`config.mk`:
```
export PLATFORM = asap7
export DESIGN_NAME = hdmi_channel_deskew
export DESIGN_NICKNAME = d
export VERILOG_FILES = /design/src/rtl/hdmi_pkg.sv /design/src/rtl/hdmi_delay_tap.sv /design/src/rtl/hdmi_channel_deskew.sv
export SDC_FILE = /design/constraint.sdc
export NUM_CORES = 1
export LEC_CHECK = 0
export ABC_AREA = 1
export BUFFER_PORTS_ARGS = -buffer_cell BUFx4_ASAP7_75t_R
export CAP_MARGIN = 15
export CORE_UTILIZATION = 61
export CORNER = BC
export DETAILED_ROUTE_END_ITERATION = 6
export GPL_ROUTABILITY_DRIVEN = 1
export PLACE_DENSITY_LB_ADDON = 0.2
export SYNTH_ARGS = -nofsm -noshare
export SYNTH_HDL_FRONTEND = slang
export SYNTH_HIERARCHICAL = 1
export SYNTH_MINIMUM_KEEP_SIZE = 0
export SYNTH_SLANG_ARGS = --single-unit
```
`constraint.sdc`:
```
# times in ps, capacitances in fF
create_clock -name i_clk -period 450 [get_ports i_clk]
set_clock_uncertainty 20 [all_clocks]
set_input_delay 90 -clock i_clk [delete_from_list [all_inputs] [get_ports i_clk]]
set_output_delay 90 -clock i_clk [all_outputs]
set_load 1 [all_outputs]
```
`src/rtl/hdmi_pkg.sv`:
```
// Shared definitions for the HDMI channel deskew block: FSM encoding,
// default skew range and the width helpers used by the top and the delay taps.
package hdmi_pkg;

    typedef enum logic [1:0] {
        ST_SEARCH  = 2'd0,
        ST_MEASURE = 2'd1,
        ST_LOCKED  = 2'd2
    } state_t;

    localparam int MAX_SKEW_DEFAULT = 4;

    // One spare bit above what max_skew needs, so the counter can step past the
    // limit and the overflow is visible without wrapping.
    function automatic int cnt_width(input int max_skew);
        return $clog2(max_skew + 1) + 1;
    endfunction

    function automatic int tap_width(input int max_skew);
        return $clog2(max_skew + 1);
    endfunction

endpackage

```
`src/rtl/hdmi_delay_tap.sv`:
```
// Per-channel variable delay: {de, word} leaves exactly 1 + i_tap clocks after it
// entered. G_MAX_SKEW shift stages plus the output register give G_MAX_SKEW+1 stages.
module hdmi_delay_tap
    import hdmi_pkg::*;
#(
    parameter int  G_WIDTH    = 10,
    parameter int  G_MAX_SKEW = MAX_SKEW_DEFAULT,
    localparam int TW         = tap_width(G_MAX_SKEW)
) (
    input  logic             i_clk,
    input  logic             i_rst_n,
    input  logic [G_WIDTH:0] i_word,
    input  logic [TW-1:0]    i_tap,
    output logic [G_WIDTH:0] o_word
);

    logic [G_WIDTH:0] sr_q [G_MAX_SKEW];
    logic [G_WIDTH:0] sr_d [G_MAX_SKEW];
    logic [G_WIDTH:0] out_q;
    logic [G_WIDTH:0] out_d;

    always_comb begin
        sr_d[0] = i_word;
        for (int i = 1; i < G_MAX_SKEW; i++) begin
            sr_d[i] = sr_q[i-1];
        end
        // NOTE: out_d gets a default before the tap search so no path leaves it
        // unassigned; otherwise synthesis would infer a latch.
        out_d = i_word;
        for (int i = 0; i < G_MAX_SKEW; i++) begin
            if (i_tap == TW'(i + 1)) begin
                out_d = sr_q[i];
            end
        end
    end

    always_ff @(posedge i_clk or negedge i_rst_n) begin
        if (!i_rst_n) begin
            // NOTE: the delay line is deliberately reset, stage by stage, so a stale
            // data-enable cannot leak out after reset and fake an alignment event.
            for (int i = 0; i < G_MAX_SKEW; i++) begin
                sr_q[i] <= '0;
            end
            out_q <= '0;
        end else begin
            // NOTE: non-blocking assignments let every stage sample its predecessor's
            // old value, which is what makes this a shift register.
            sr_q  <= sr_d;
            out_q <= out_d;
        end
    end

    assign o_word = out_q;

endmodule

```
`src/rtl/hdmi_channel_deskew.sv`:
```
// Aligns the three decoded TMDS channels by timing the first data-enable rising
// edge on each, then delaying the early channels to match the latest one.
module hdmi_channel_deskew
    import hdmi_pkg::*;
#(
    parameter int G_WIDTH    = 10,
    parameter int G_MAX_SKEW = MAX_SKEW_DEFAULT
) (
    input  logic               i_clk,
    input  logic               i_rst_n,
    input  logic [G_WIDTH-1:0] i_d0,
    input  logic [G_WIDTH-1:0] i_d1,
    input  logic [G_WIDTH-1:0] i_d2,
    input  logic               i_de0,
    input  logic               i_de1,
    input  logic               i_de2,
    input  logic               i_enable,
    output logic [G_WIDTH-1:0] o_q0,
    output logic [G_WIDTH-1:0] o_q1,
    output logic [G_WIDTH-1:0] o_q2,
    output logic               o_de,
    output logic               o_locked,
    output logic               o_err
);

    localparam int            CW        = cnt_width(G_MAX_SKEW);
    localparam int            TW        = tap_width(G_MAX_SKEW);
    localparam logic [CW-1:0] CNT_LIMIT = CW'(G_MAX_SKEW);

    state_t           state_q, state_d;
    logic [CW-1:0]    cnt_q, cnt_d, cnt_inc, arr_max;
    logic [CW-1:0]    arr_q [3];
    logic [CW-1:0]    arr_d [3];
    logic [TW-1:0]    tap_q [3];
    logic [TW-1:0]    tap_d [3];
    logic [2:0]       rec_q, rec_d;
    logic [2:0]       de_prev_q, de_raw, rise;
    logic             locked_q, locked_d;
    logic             err_q, err_d;
    logic             go_search;
    logic [G_WIDTH:0] word_in  [3];
    logic [G_WIDTH:0] word_out [3];
    logic [2:0]       de_al;
    logic             de_mismatch;

    assign word_in[0] = {i_de0, i_d0};
    assign word_in[1] = {i_de1, i_d1};
    assign word_in[2] = {i_de2, i_d2};
    assign de_raw     = {i_de2, i_de1, i_de0};
    assign rise       = de_raw & ~de_prev_q;

    for (genvar k = 0; k < 3; k++) begin : g_lane
        hdmi_delay_tap #(
            .G_WIDTH    (G_WIDTH),
            .G_MAX_SKEW (G_MAX_SKEW)
        ) u_tap (
            .i_clk   (i_clk),
            .i_rst_n (i_rst_n),
            .i_word  (word_in[k]),
            .i_tap   (tap_q[k]),
            .o_word  (word_out[k])
        );
        assign de_al[k] = word_out[k][G_WIDTH];
    end

    assign de_mismatch = (|de_al) && !(&de_al);

    always_comb begin
        state_d   = state_q;
        cnt_d     = cnt_q;
        arr_d     = arr_q;
        rec_d     = rec_q;
        tap_d     = tap_q;
        err_d     = 1'b0;
        go_search = 1'b0;
        locked_d  = (state_q == ST_LOCKED);
        cnt_inc   = cnt_q + 1'b1;
        arr_max   = arr_q[0];
        for (int k = 1; k < 3; k++) begin
            if (arr_q[k] > arr_max) arr_max = arr_q[k];
        end

        if (!i_enable) begin
            go_search = 1'b1;
        end else begin
            case (state_q)
                ST_SEARCH: begin
                    if (|rise) begin
                        state_d = ST_MEASURE;
                        cnt_d   = '0;
                        rec_d   = rise;
                        for (int k = 0; k < 3; k++) arr_d[k] = '0;
                    end
                end
                ST_MEASURE: begin
                    if (&rec_q) begin
                        state_d = ST_LOCKED;
                        for (int k = 0; k < 3; k++) tap_d[k] = TW'(arr_max - arr_q[k]);
                    end else if (cnt_inc > CNT_LIMIT) begin
                        err_d     = 1'b1;
                        go_search = 1'b1;
                    end else begin
                        cnt_d = cnt_inc;
                        for (int k = 0; k < 3; k++) begin
                            if (rise[k] && !rec_q[k]) begin
                                rec_d[k] = 1'b1;
                                arr_d[k] = cnt_inc;
                            end
                        end
                    end
                end
                ST_LOCKED: begin
                    // locked_q gates the check so the first LOCKED clock, whose outputs
                    // were still produced by the old taps, cannot trip a false mismatch.
                    if (locked_q && de_mismatch) begin
                        err_d     = 1'b1;
                        go_search = 1'b1;
                    end
                end
                default: go_search = 1'b1;
            endcase
        end

        if (go_search) begin
            state_d = ST_SEARCH;
            cnt_d   = '0;
            rec_d   = '0;
            for (int k = 0; k < 3; k++) begin
                arr_d[k] = '0;
                tap_d[k] = '0;
            end
        end
    end

    always_ff @(posedge i_clk or negedge i_rst_n) begin
        if (!i_rst_n) begin
            state_q   <= ST_SEARCH;
            cnt_q     <= '0;
            rec_q     <= '0;
            de_prev_q <= '0;
            locked_q  <= 1'b0;
            err_q     <= 1'b0;
            for (int k = 0; k < 3; k++) begin
                arr_q[k] <= '0;
                tap_q[k] <= '0;
            end
        end else begin
            state_q   <= state_d;
            cnt_q     <= cnt_d;
            rec_q     <= rec_d;
            de_prev_q <= de_raw;
            locked_q  <= locked_d;
            err_q     <= err_d;
            arr_q     <= arr_d;
            tap_q     <= tap_d;
        end
    end

    assign o_q0     = word_out[0][G_WIDTH-1:0];
    assign o_q1     = word_out[1][G_WIDTH-1:0];
    assign o_q2     = word_out[2][G_WIDTH-1:0];
    assign o_de     = de_al[0];
    assign o_locked = locked_q;
    assign o_err    = err_q;

endmodule
```
==> impl_metrics.yaml, run 1 <==
synthesis:
  synth_xor_xnor_area_share: 0.00337
  syn_area_per_cell_sq_um: 0.157
  synth_comb_area_leader: "compound AO/OA/AOI/OAI gates"
  synth_top_area_cell: "DFFASRHQNx1"
  yosys.area_share.adder: 0.00286
  yosys-top-cells-area: "DFFASRHQNx1 53%, OAI21x1 7.8%, AOI21x1 7.8%"
  synth_simple_gate_area_frac: 0.121
  ys_ff_latch: 200
  yosysWarnings: 35
  netlist_instances: 909
  synth_top_area_share: 0.531
  synth_compound_area_frac: 0.232
  ys_async_sr_fraction: 1.00
  ys_seq_area_frac: 0.531
  ys_types: 38
  ys.flop_type: "DFFASRHQNx1"
  syn-cell-area_sq_um: 143
worst_setup_path:
  cp_slowest_stage_delay_ps: 68
  worstSetupPathType: "reg2reg"
  crit_path_end_kind: "flop"
  start_kind: "flop"
  critPathMaxFanout: 6
  cp_data_required_time_ps: 477
  cp_cell_sequence: "INVx3, NAND2x1, NAND2x1, OAI21x1, NAND3x1, NAND3x1, AOI21x1, AOI21x1, AND3x1, AO21x1, FAx1, XNOR2x2, INVx1, AOI21x1, OAI21x1, NAND2x1"
  critPathArrivalTime_ps: 428
  worst-r2r-cell-count: 16
  slowest_stage: "DFFASRHQNx1"
clocking:
  cts_sinks: 200
  clockBufferDepth: 2
  clk_pin_slew_ps: 21
  ctsResizeCount: 0
  post-cts-setup-buffers: 0
  cts_tree: "done"
  cts_buffers: 17
  htreeDepth: 4
  clock_latency_ps: 64
  root_buffer: "BUFx4"
  cts_hold_buf: 0
worst_hold_path:
  hp-class: "in2reg"
  whs_path_depth: 1
placement:
  hpwl_microns: 1630
  port_buffers: 68
  dp_slack_ps: 57.4
  placedCellCount: 1241
  gp_congestion: 0.571
power_and_ir_drop:
  p_int_mw: 1.18
  p_seq_frac: 0.352
  pwr-share-comb: 0.363
  switching_share: 0.403
  power.leakage_nw: 69.4
  p_per_area_nw_per_um2: 12000
  power_mw: 1.97
  p_clk_frac: 0.284
  peakVddDrop_v: 0.00426
  power_switching_mw: 0.793
floorplanning:
  start_util: 0.620
  ioPinCount: 69
  core_sq_um: 230
  die_y_microns: 17.3
  die_x_microns: 17.3
  dieArea_sq_um: 299
  fp-row-count: 56
layout:
  final_cell_mix: "200 x DFFASRHQNx1, 200 x TIEHIx1, 197 x INVx1, 96 x OAI21x1, 95 x AOI21x1"
  insertedDiodeCount: 0
  nets: 1186
  final_cells: 1273
  fillCellCount: 1114
  area_delta_synth_final_pct: 15.3
  utilization: 0.714
  drive_gt1_frac: 0.141
timing:
  setup_viol: 0
  hold_viol_final: 0
  rsz0062_at_grt: "false"
  final.setup.worst_slack_ps: 49.6
  tns_ps: 0
  layout_worst_path_cycle_share: 0.890
  slew_headroom: 0.523
  worst_pin_slew_ps: 153
  min_period_ps: 400
  fmax_mhz: 2500
  slew_viol_final: 0
global_routing:
  grt_first_pass_wirelength_microns: 3880
  track_usage: 0.0982
  grt_overflow: 0
  grt_max_degree: 67
  grt_pass1_vias: 7801
status:
  status: "finished, final reports clean"
route:
  drt-total-wl_microns: 2280
  num_vias: 8361
  remaining_drc_errors: 0
  final_antenna_net_count: 0
  routed_via_density: 6.57
  wl_per_cell_microns: 1.79
  dr.pass1.iters: 4
  dr.first_iter.drc_count: 171
flow_run:
  cap_violations: 0
## worst max-delay path, delay by kind of cell, from the launching register on
kind | cells | cell delay (ps)
compound gates | 6 | 120
simple gates | 6 | 103
fa+ha+maj | 1 | 21
buf+inv | 2 | 21
flops | 1 | 68
xor+xnor | 1 | 26
## worst paths after layout
path	startpoint	end	slack, ps
max in group asynchronous	i_rst_n	g_lane[0].u_tap/sr_q[7]	286
setup / recovery	arr_q[10]	tap_q[5]	50
hold reg to reg	g_lane[0].u_tap/sr_d[2]	g_lane[0].u_tap/sr_q[2]	8
setup reg to reg	arr_q[10]	tap_q[5]	50
min in group asynchronous	i_rst_n	cnt_q[3]	23
hold / removal	i_d2[8]	g_lane[2].u_tap/sr_d[30]	6
## cells in the mapped netlist (all sizes together), types with 7 or more instances
cell type	instances
NOR3	7
NOR2	33
OR4	33
AOI211	33
AOI21	95
NAND2	44
DFFASRHQN	200
AND2	9
AND3	16
NAND3	13
OAI21	96
INV	218
BUF	50
AO21	41
## stage by stage
stage	area, sq um	hold slack [ps]
final	164	5.73
after global routing	164	3.63
after CTS	164	6.48
after detailed placement	157	13.7
after global placement	157	13.3
after floorplan	151	13.1
## flip-flops by register name (all words and copies together), names as in the netlist
| register | cells |
|---|---|
| cnt_q | 4 |
| de_prev_q | 3 |
| g_lane.u_tap/sr_q | 33 |
| g_lane.u_tap/sr_d | 99 |
| o_locked | 1 |
| tap_q | 9 |
| g_lane.u_tap/o_word | 33 |
| state_q | 2 |
| o_err | 1 |
| rec_q | 3 |
| arr_q | 12 |
## final cells by class
type	count	area [sq um]	share of cell area
sequential	200	75.8	0.461
multi-input combinational	437	51.3	0.312
inverter	218	10.2	0.0619
tie	200	8.75	0.0532
clock inverter	14	4.04	0.0246
timing repair buffer	74	7.58	0.0461
tap	112	3.27	0.0199
clock buffer	18	3.60	0.0219
## power by group through the flow
stage | Combinational [mW] | Sequential [mW] | Clock (mW)
global route | 0.756 | 0.698 | 0.585
floorplan | 0.605 | 0.692 | 0
global placement | 0.713 | 0.707 | 0
detailed placement | 0.718 | 0.708 | 0
CTS | 0.720 | 0.695 | 0.565
finish | 0.716 | 0.694 | 0.560
## kinds of logic (layout without fill, tap and decap cells)
logic type / Yosys count / in the layout
other cells: 4 / 200
compound gates: 276 / 276
xor+xnor: 3 / 3
simple gates: 156 / 156
fa+ha+maj: 2 / 2
flops: 200 / 200
buf+inv: 268 / 324
## layer usage
layer / GRT usage / up-vias / wire length, microns
M1: - / 3162 / -
M7: 0 / - / 0
M2: 0.230 / 4654 / 769
M3: 0.204 / 484 / 1230
M6: 0 / 0 / 0
M5: 0.0257 / 0 / 60
M4: 0.0229 / 61 / 225
No activity file was read; power rests on OpenSTA's default activity.
==> inputs of run 2 (changes only) <==
- BUFFER_PORTS_ARGS: -buffer_cell BUFx4_ASAP7_75t_R -> -buffer_cell BUFx2_ASAP7_75t_R
- RECOVER_POWER: default -> 100
==> impl_metrics.yaml, run 2 (synthesis results as in run 1) <==
status:
  status: "finished, final reports clean"
floorplanning:
  ioPinCount: 69
  core_sq_um: 230
  start_util: 0.620
  fp-row-count: 56
  die_x_microns: 17.3
  die_y_microns: 17.3
  dieArea_sq_um: 299
placement:
  port_buffers: 68
  gp_congestion: 0.575
  hpwl_microns: 1590
  placedCellCount: 1243
layout:
  final_common_cell: "INVx1"
  insertedDiodeCount: 0
  final_cell_mix: "201 x INVx1, 200 x DFFASRHQNx1, 200 x TIEHIx1, 96 x OAI21x1, 95 x AOI21x1"
  drive_gt1_frac: 0.135
  final_cells: 1285
  area_delta_synth_final_pct: 12.9
  largest_reg_flops: 99
  nets: 1199
clocking:
  ctsResizeCount: 0
  cts_buffers: 17
  root_buffer: "BUFx4"
  htreeDepth: 4
  cts_sinks: 200
  cts_tree: "done"
  clock_latency_ps: 65
  clk_pin_slew_ps: 17
  clockBufferDepth: 2
worst_setup_path:
  cp_cell_sequence: "INVx3, NAND2x1, NAND2x1, OAI21x1, NAND3x1, NAND3x1, AOI21x1, AOI21x1, AND3x1, AO21x1, FAx1, XNOR2x2, INVx1, AOI21x1, OAI21x1, NAND2x1"
  path_buf_inv: 2
  path_delay_family: "compound AO/OA/AOI/OAI gates"
  rrSetupSlack_ps: 50
  worst-r2r-cell-count: 16
  reg2reg_to: "tap_q[5]"
  slowest_stage: "DFFASRHQNx1"
  critPathMaxFanout: 6
  critPathArrivalTime_ps: 428
  worstSetupPathType: "reg2reg"
  cp_data_required_time_ps: 478
  start_kind: "flop"
  rr_startpoint: "arr_q[10]"
  crit_path_end_kind: "flop"
  cp_slowest_stage_delay_ps: 67
route:
  wl_per_cell_microns: 1.75
  wl_m3_microns: 1180
  routed.top_layer: "M5"
  num_vias: 8405
  routed_via_density: 6.54
  drt-total-wl_microns: 2240
  remaining_drc_errors: 0
  wl_m2_microns: 787
  final_antenna_net_count: 0
  dr.pass1.iters: 4
  dr.first_iter.drc_count: 157
  wl_m4_microns: 213
worst_hold_path:
  min_to: "g_lane[1].u_tap/sr_d[24]"
  hp-class: "in2reg"
  hold_start: "i_d1[2]"
  whs_path_depth: 1
timing:
  hold_viol_final: 0
  setup_viol: 0
  slew_viol_final: 0
  fmax_mhz: 2500
  tns_ps: 0
  slew_headroom: 0.282
  worst_pin_slew_ps: 230
  layout_worst_path_cycle_share: 0.889
  rsz0062_at_grt: "false"
  min_period_ps: 400
flow_run:
  cap_violations: 0
global_routing:
  grt_pass1_vias: 7860
  grt_overflow: 0
  track_usage: 0.0963
  grt_first_pass_wirelength_microns: 3820
  grt_max_degree: 98
power_and_ir_drop:
  power_mw: 1.90
  p_per_area_nw_per_um2: 11800
  power.leakage_nw: 66.0
  peakVddDrop_v: 0.00448
==> run 2: changes by cell type in the layout (fill, tap and decap cells not counted), moves of 4 or more <==
cell / before / now
NOR2x2: 6 / 0
BUFx4: 69 / 1
INVx1: 197 / 201
NAND2x2: 10 / 4
NOR2x1: 27 / 33
NAND2x1: 34 / 40
BUFx2: 0 / 84
==> run 2: area by class of cell <==
class | count | area [sq um]
tie | 200 | 8.75
clock buffer | 18 | 3.54
sequential | 200 | 75.8
clock inverter | 13 | 2.80
timing repair buffer | 87 | 6.39
inverter | 218 | 10.0
multi-input combinational | 437 | 50.5
tap | 112 | 3.27
fill | 1196 | 69.1
==> run 2: where the power goes <==
group | internal (mW) | switching, mW
sequential | 0.643 | 0.0517
clock | 0.247 | 0.280
combinational | 0.242 | 0.439
==> run 2: routing by layer <==
layer | global-route usage | vias to the layer above
M5 | 0.0222 | 0
M2 | 0.227 | 4694
M4 | 0.0250 | 64
M1 | - | 3189
M6 | 0 | 0
M3 | 0.199 | 458
M7 | 0 | -
==> run 2: what timing repair did <==
action,CTS,global route
setup buffers,0,0
endpoints found under the hold margin,0,10
hold buffers,0,10
==> run 2: worst max path at each step <==
stage / from / endpoint / slack [ps] / cells past startpoint
final: arr_q[10] / tap_q[5] / 50 / 16
after global routing: arr_q[10] / tap_q[5] / 37 / 16
after CTS: arr_q[10] / tap_q[5] / 53 / 16
after detailed placement: arr_q[10] / tap_q[5] / 58 / 16
after global placement: arr_q[10] / tap_q[5] / 60 / 16
after floorplan: arr_q[9] / tap_q[5] / 83 / 16
==> run 2: metrics by stage <==
stage               hold slack, ps  worst slack (ps)  instance area, sq um  utilization
floorplan                     13.1              83.1                   151            -
global placement              13.3              60.3                   155        0.673
detailed placement            13.7              57.5                   155        0.673
CTS                           2.02              52.9                   161        0.701
global route                 0.149              37.1                   161        0.700
finish                        3.27              49.8                   161        0.700
==> inputs of run 3 (changes only) <==
--- a/config.mk
+++ b/config.mk
@@ -17,5 +17,3 @@
 export SYNTH_ARGS = -nofsm -noshare
 export SYNTH_HDL_FRONTEND = slang
-export SYNTH_HIERARCHICAL = 1
-export SYNTH_MINIMUM_KEEP_SIZE = 0
 export SYNTH_SLANG_ARGS = --single-unit
==> constraint.sdc (replaced) <==
# times in ps, capacitances in fF
create_clock -name i_clk -period 450 [get_ports i_clk]
set_clock_uncertainty 20 [all_clocks]
set_input_delay 0 -clock i_clk [delete_from_list [all_inputs] [get_ports i_clk]]
set_output_delay 0 -clock i_clk [all_outputs]
set_load 1 [all_outputs]
==> impl_metrics.yaml, run 3 <==
synthesis:
  ys_types: 35
  ys_ff_latch: 197
  yosysWarnings: 1
  netlist_top_cells_count: "197 x DFFASRHQNx1, 165 x INVx1, 83 x NAND2x1, 53 x AO21x1, 49 x NOR2x1"
  yosysMostFrequentCell: "DFFASRHQNx1"
  netlist_instances: 808
  syn-cell-area_sq_um: 129
  yosys-top-cells-area: "DFFASRHQNx1 58%, NAND2x1 5.6%, INVx1 5.6%"
  syn_area_per_cell_sq_um: 0.160
  synth_top_area_share: 0.578
  ys.flop_type: "DFFASRHQNx1"
  synth_top_area_cell: "DFFASRHQNx1"
  synth_compound_area_frac: 0.192
  synth_simple_gate_area_frac: 0.144
  ys_async_sr_fraction: 1.00
  yosys.area_share.adder: 0.00316
  synth_comb_area_leader: "compound AO/OA/AOI/OAI gates"
  synth_xor_xnor_area_share: 0.00248
  ys_seq_area_frac: 0.578
layout:
  drive_gt1_frac: 0.328
  largest_reg_flops: 96
  insertedDiodeCount: 0
  final_cells: 1446
  final_cell_mix: "332 x BUFx2, 197 x DFFASRHQNx1, 197 x TIEHIx1, 168 x INVx1, 83 x NAND2x1"
  final_common_cell: "BUFx2"
  area_delta_synth_final_pct: 31.0
  final_cell_area_sq_um: 169
  fillCellCount: 807
  nets: 1365
status:
  status: "complete, but fails checks"
  violations: "max-capacitance violations, max-slew violations"
power_and_ir_drop:
  peakVddDrop_v: 0.00486
  p_per_area_nw_per_um2: 10100
  power_mw: 1.70
  power.leakage_nw: 74.8
route:
  final_antenna_net_count: 0
  drt-total-wl_microns: 2610
  dr.first_iter.drc_count: 235
  routed_via_density: 6.27
  num_vias: 9069
  dr.pass1.iters: 3
  wl_per_cell_microns: 1.80
  remaining_drc_errors: 0
floorplanning:
  dieArea_sq_um: 274
  fp-row-count: 53
  start_util: 0.622
  die_y_microns: 16.6
  ioPinCount: 69
  core_sq_um: 208
  die_x_microns: 16.6
timing:
  final.setup.worst_slack_ps: 43.0
  slew_viol_final: 100
  rsz0062_at_grt: "false"
  hold_viol_final: 0
  fmax_mhz: 2460
  slew_headroom: -0.319
  setup_viol: 0
  tns_ps: 0
  worst_pin_slew_ps: 422
  layout_worst_path_cycle_share: 0.905
  min_period_ps: 407
clocking:
  post-cts-setup-buffers: 0
  cts_sinks: 197
  cts_buffers: 17
  clk_pin_slew_ps: 15
  root_buffer: "BUFx4"
  cts_tree: "done"
  htreeDepth: 4
  cts_hold_buf: 237
  clock_latency_ps: 66
  clockBufferDepth: 2
placement:
  gp_congestion: 0.559
  placedCellCount: 1151
  dp_slack_ps: 53.4
  port_buffers: 68
  place_area_sq_um: 144
  hpwl_microns: 1370
worst_setup_path:
  cp_data_required_time_ps: 483
  rrSetupSlack_ps: 43
  worstSetupPathType: "reg2reg"
  critPathMaxFanout: 8
  start_kind: "flop"
  critPathArrivalTime_ps: 440
  crit_path_end_kind: "flop"
flow_run:
  cap_violations: 1
global_routing:
  grt_max_degree: 100
  grt_overflow: 0
  grt_first_pass_wirelength_microns: 4150
  track_usage: 0.114
  grt_pass1_vias: 8420
worst_hold_path:
  hp-class: "in2reg"
## run 3: final timing paths
check,startpoint,endpoint,depth (start not counted)
worst max-delay path,arr_q[6],tap_q[8],15
worst min-delay path,i_d2[1],g_lane[2].u_tap.sr_d[23],8
worst max register to register,arr_q[6],tap_q[8],15
worst min register to register,g_lane[2].u_tap.sr_d[16],g_lane[2].u_tap.sr_d[5],1
max in group asynchronous,i_rst_n,g_lane[1].u_tap.sr_d[3],7
min in group asynchronous,i_rst_n,arr_q[2],7
## run 3: power breakdown
group          switching [mW]  leakage [nW]  internal, mW
combinational           0.301          47.2         0.218
sequential             0.0443          22.9         0.608
clock                   0.290          4.72         0.242
## run 3: kinds of logic after synthesis
group,count (synthesis)
other,1
adder cells (fa/ha/maj),2
AO/OA/AOI/OAI,211
XOR/XNOR,2
flip-flops,197
buffers and inverters,203
AND/OR/NAND/NOR,192
## run 3: layout make-up
cell class | count | area (sq um) | area share
repair buffers | 333 | 24.3 | 0.144
inverters | 174 | 7.84 | 0.0463
flip-flops and latches | 197 | 74.7 | 0.441
tie cells | 197 | 8.62 | 0.0509
clock buffers | 17 | 3.37 | 0.0199
multi-input cells | 407 | 43.9 | 0.259
well taps | 106 | 3.09 | 0.0183
clock inverters | 15 | 3.59 | 0.0212
## run 3: critical path, stage by stage, from the launching register on
cell and delay [ps]:
DFFASRHQNx1 69, INVx1 26, AOI22x1 19, OAI21x1 35
NAND3x2 26, AOI21x1 13, INVx1 16, OAI21x1 11
OAI21x1 35, AO21x1 33, FAx1 21, XNOR2x2 26
INVx1 8, AOI21x1 11, OAI21x1 9, NAND2x1 11
## run 3: metal layers
| layer | vias to the layer above | wire length (microns) | track usage | part of all wire |
|---|---|---|---|---|
| M5 | 0 | 53 | 0.0253 | 0.020 |
| M7 | - | 0 | 0 | 0 |
| M2 | 5010 | 858 | 0.254 | 0.33 |
| M3 | 606 | 1470 | 0.256 | 0.56 |
| M4 | 66 | 230 | 0.0222 | 0.088 |
| M6 | 0 | 0 | 0 | 0 |
| M1 | 3387 | - | - | - |
## run 3: metrics by stage
step | utilization | hold slack [ps]
finish | 0.815 | 0.637
floorplan | - | -36.9
global placement | 0.691 | -17.7
detailed placement | 0.691 | -17.7
global route | 0.815 | 0.714
CTS | 0.808 | -15.8
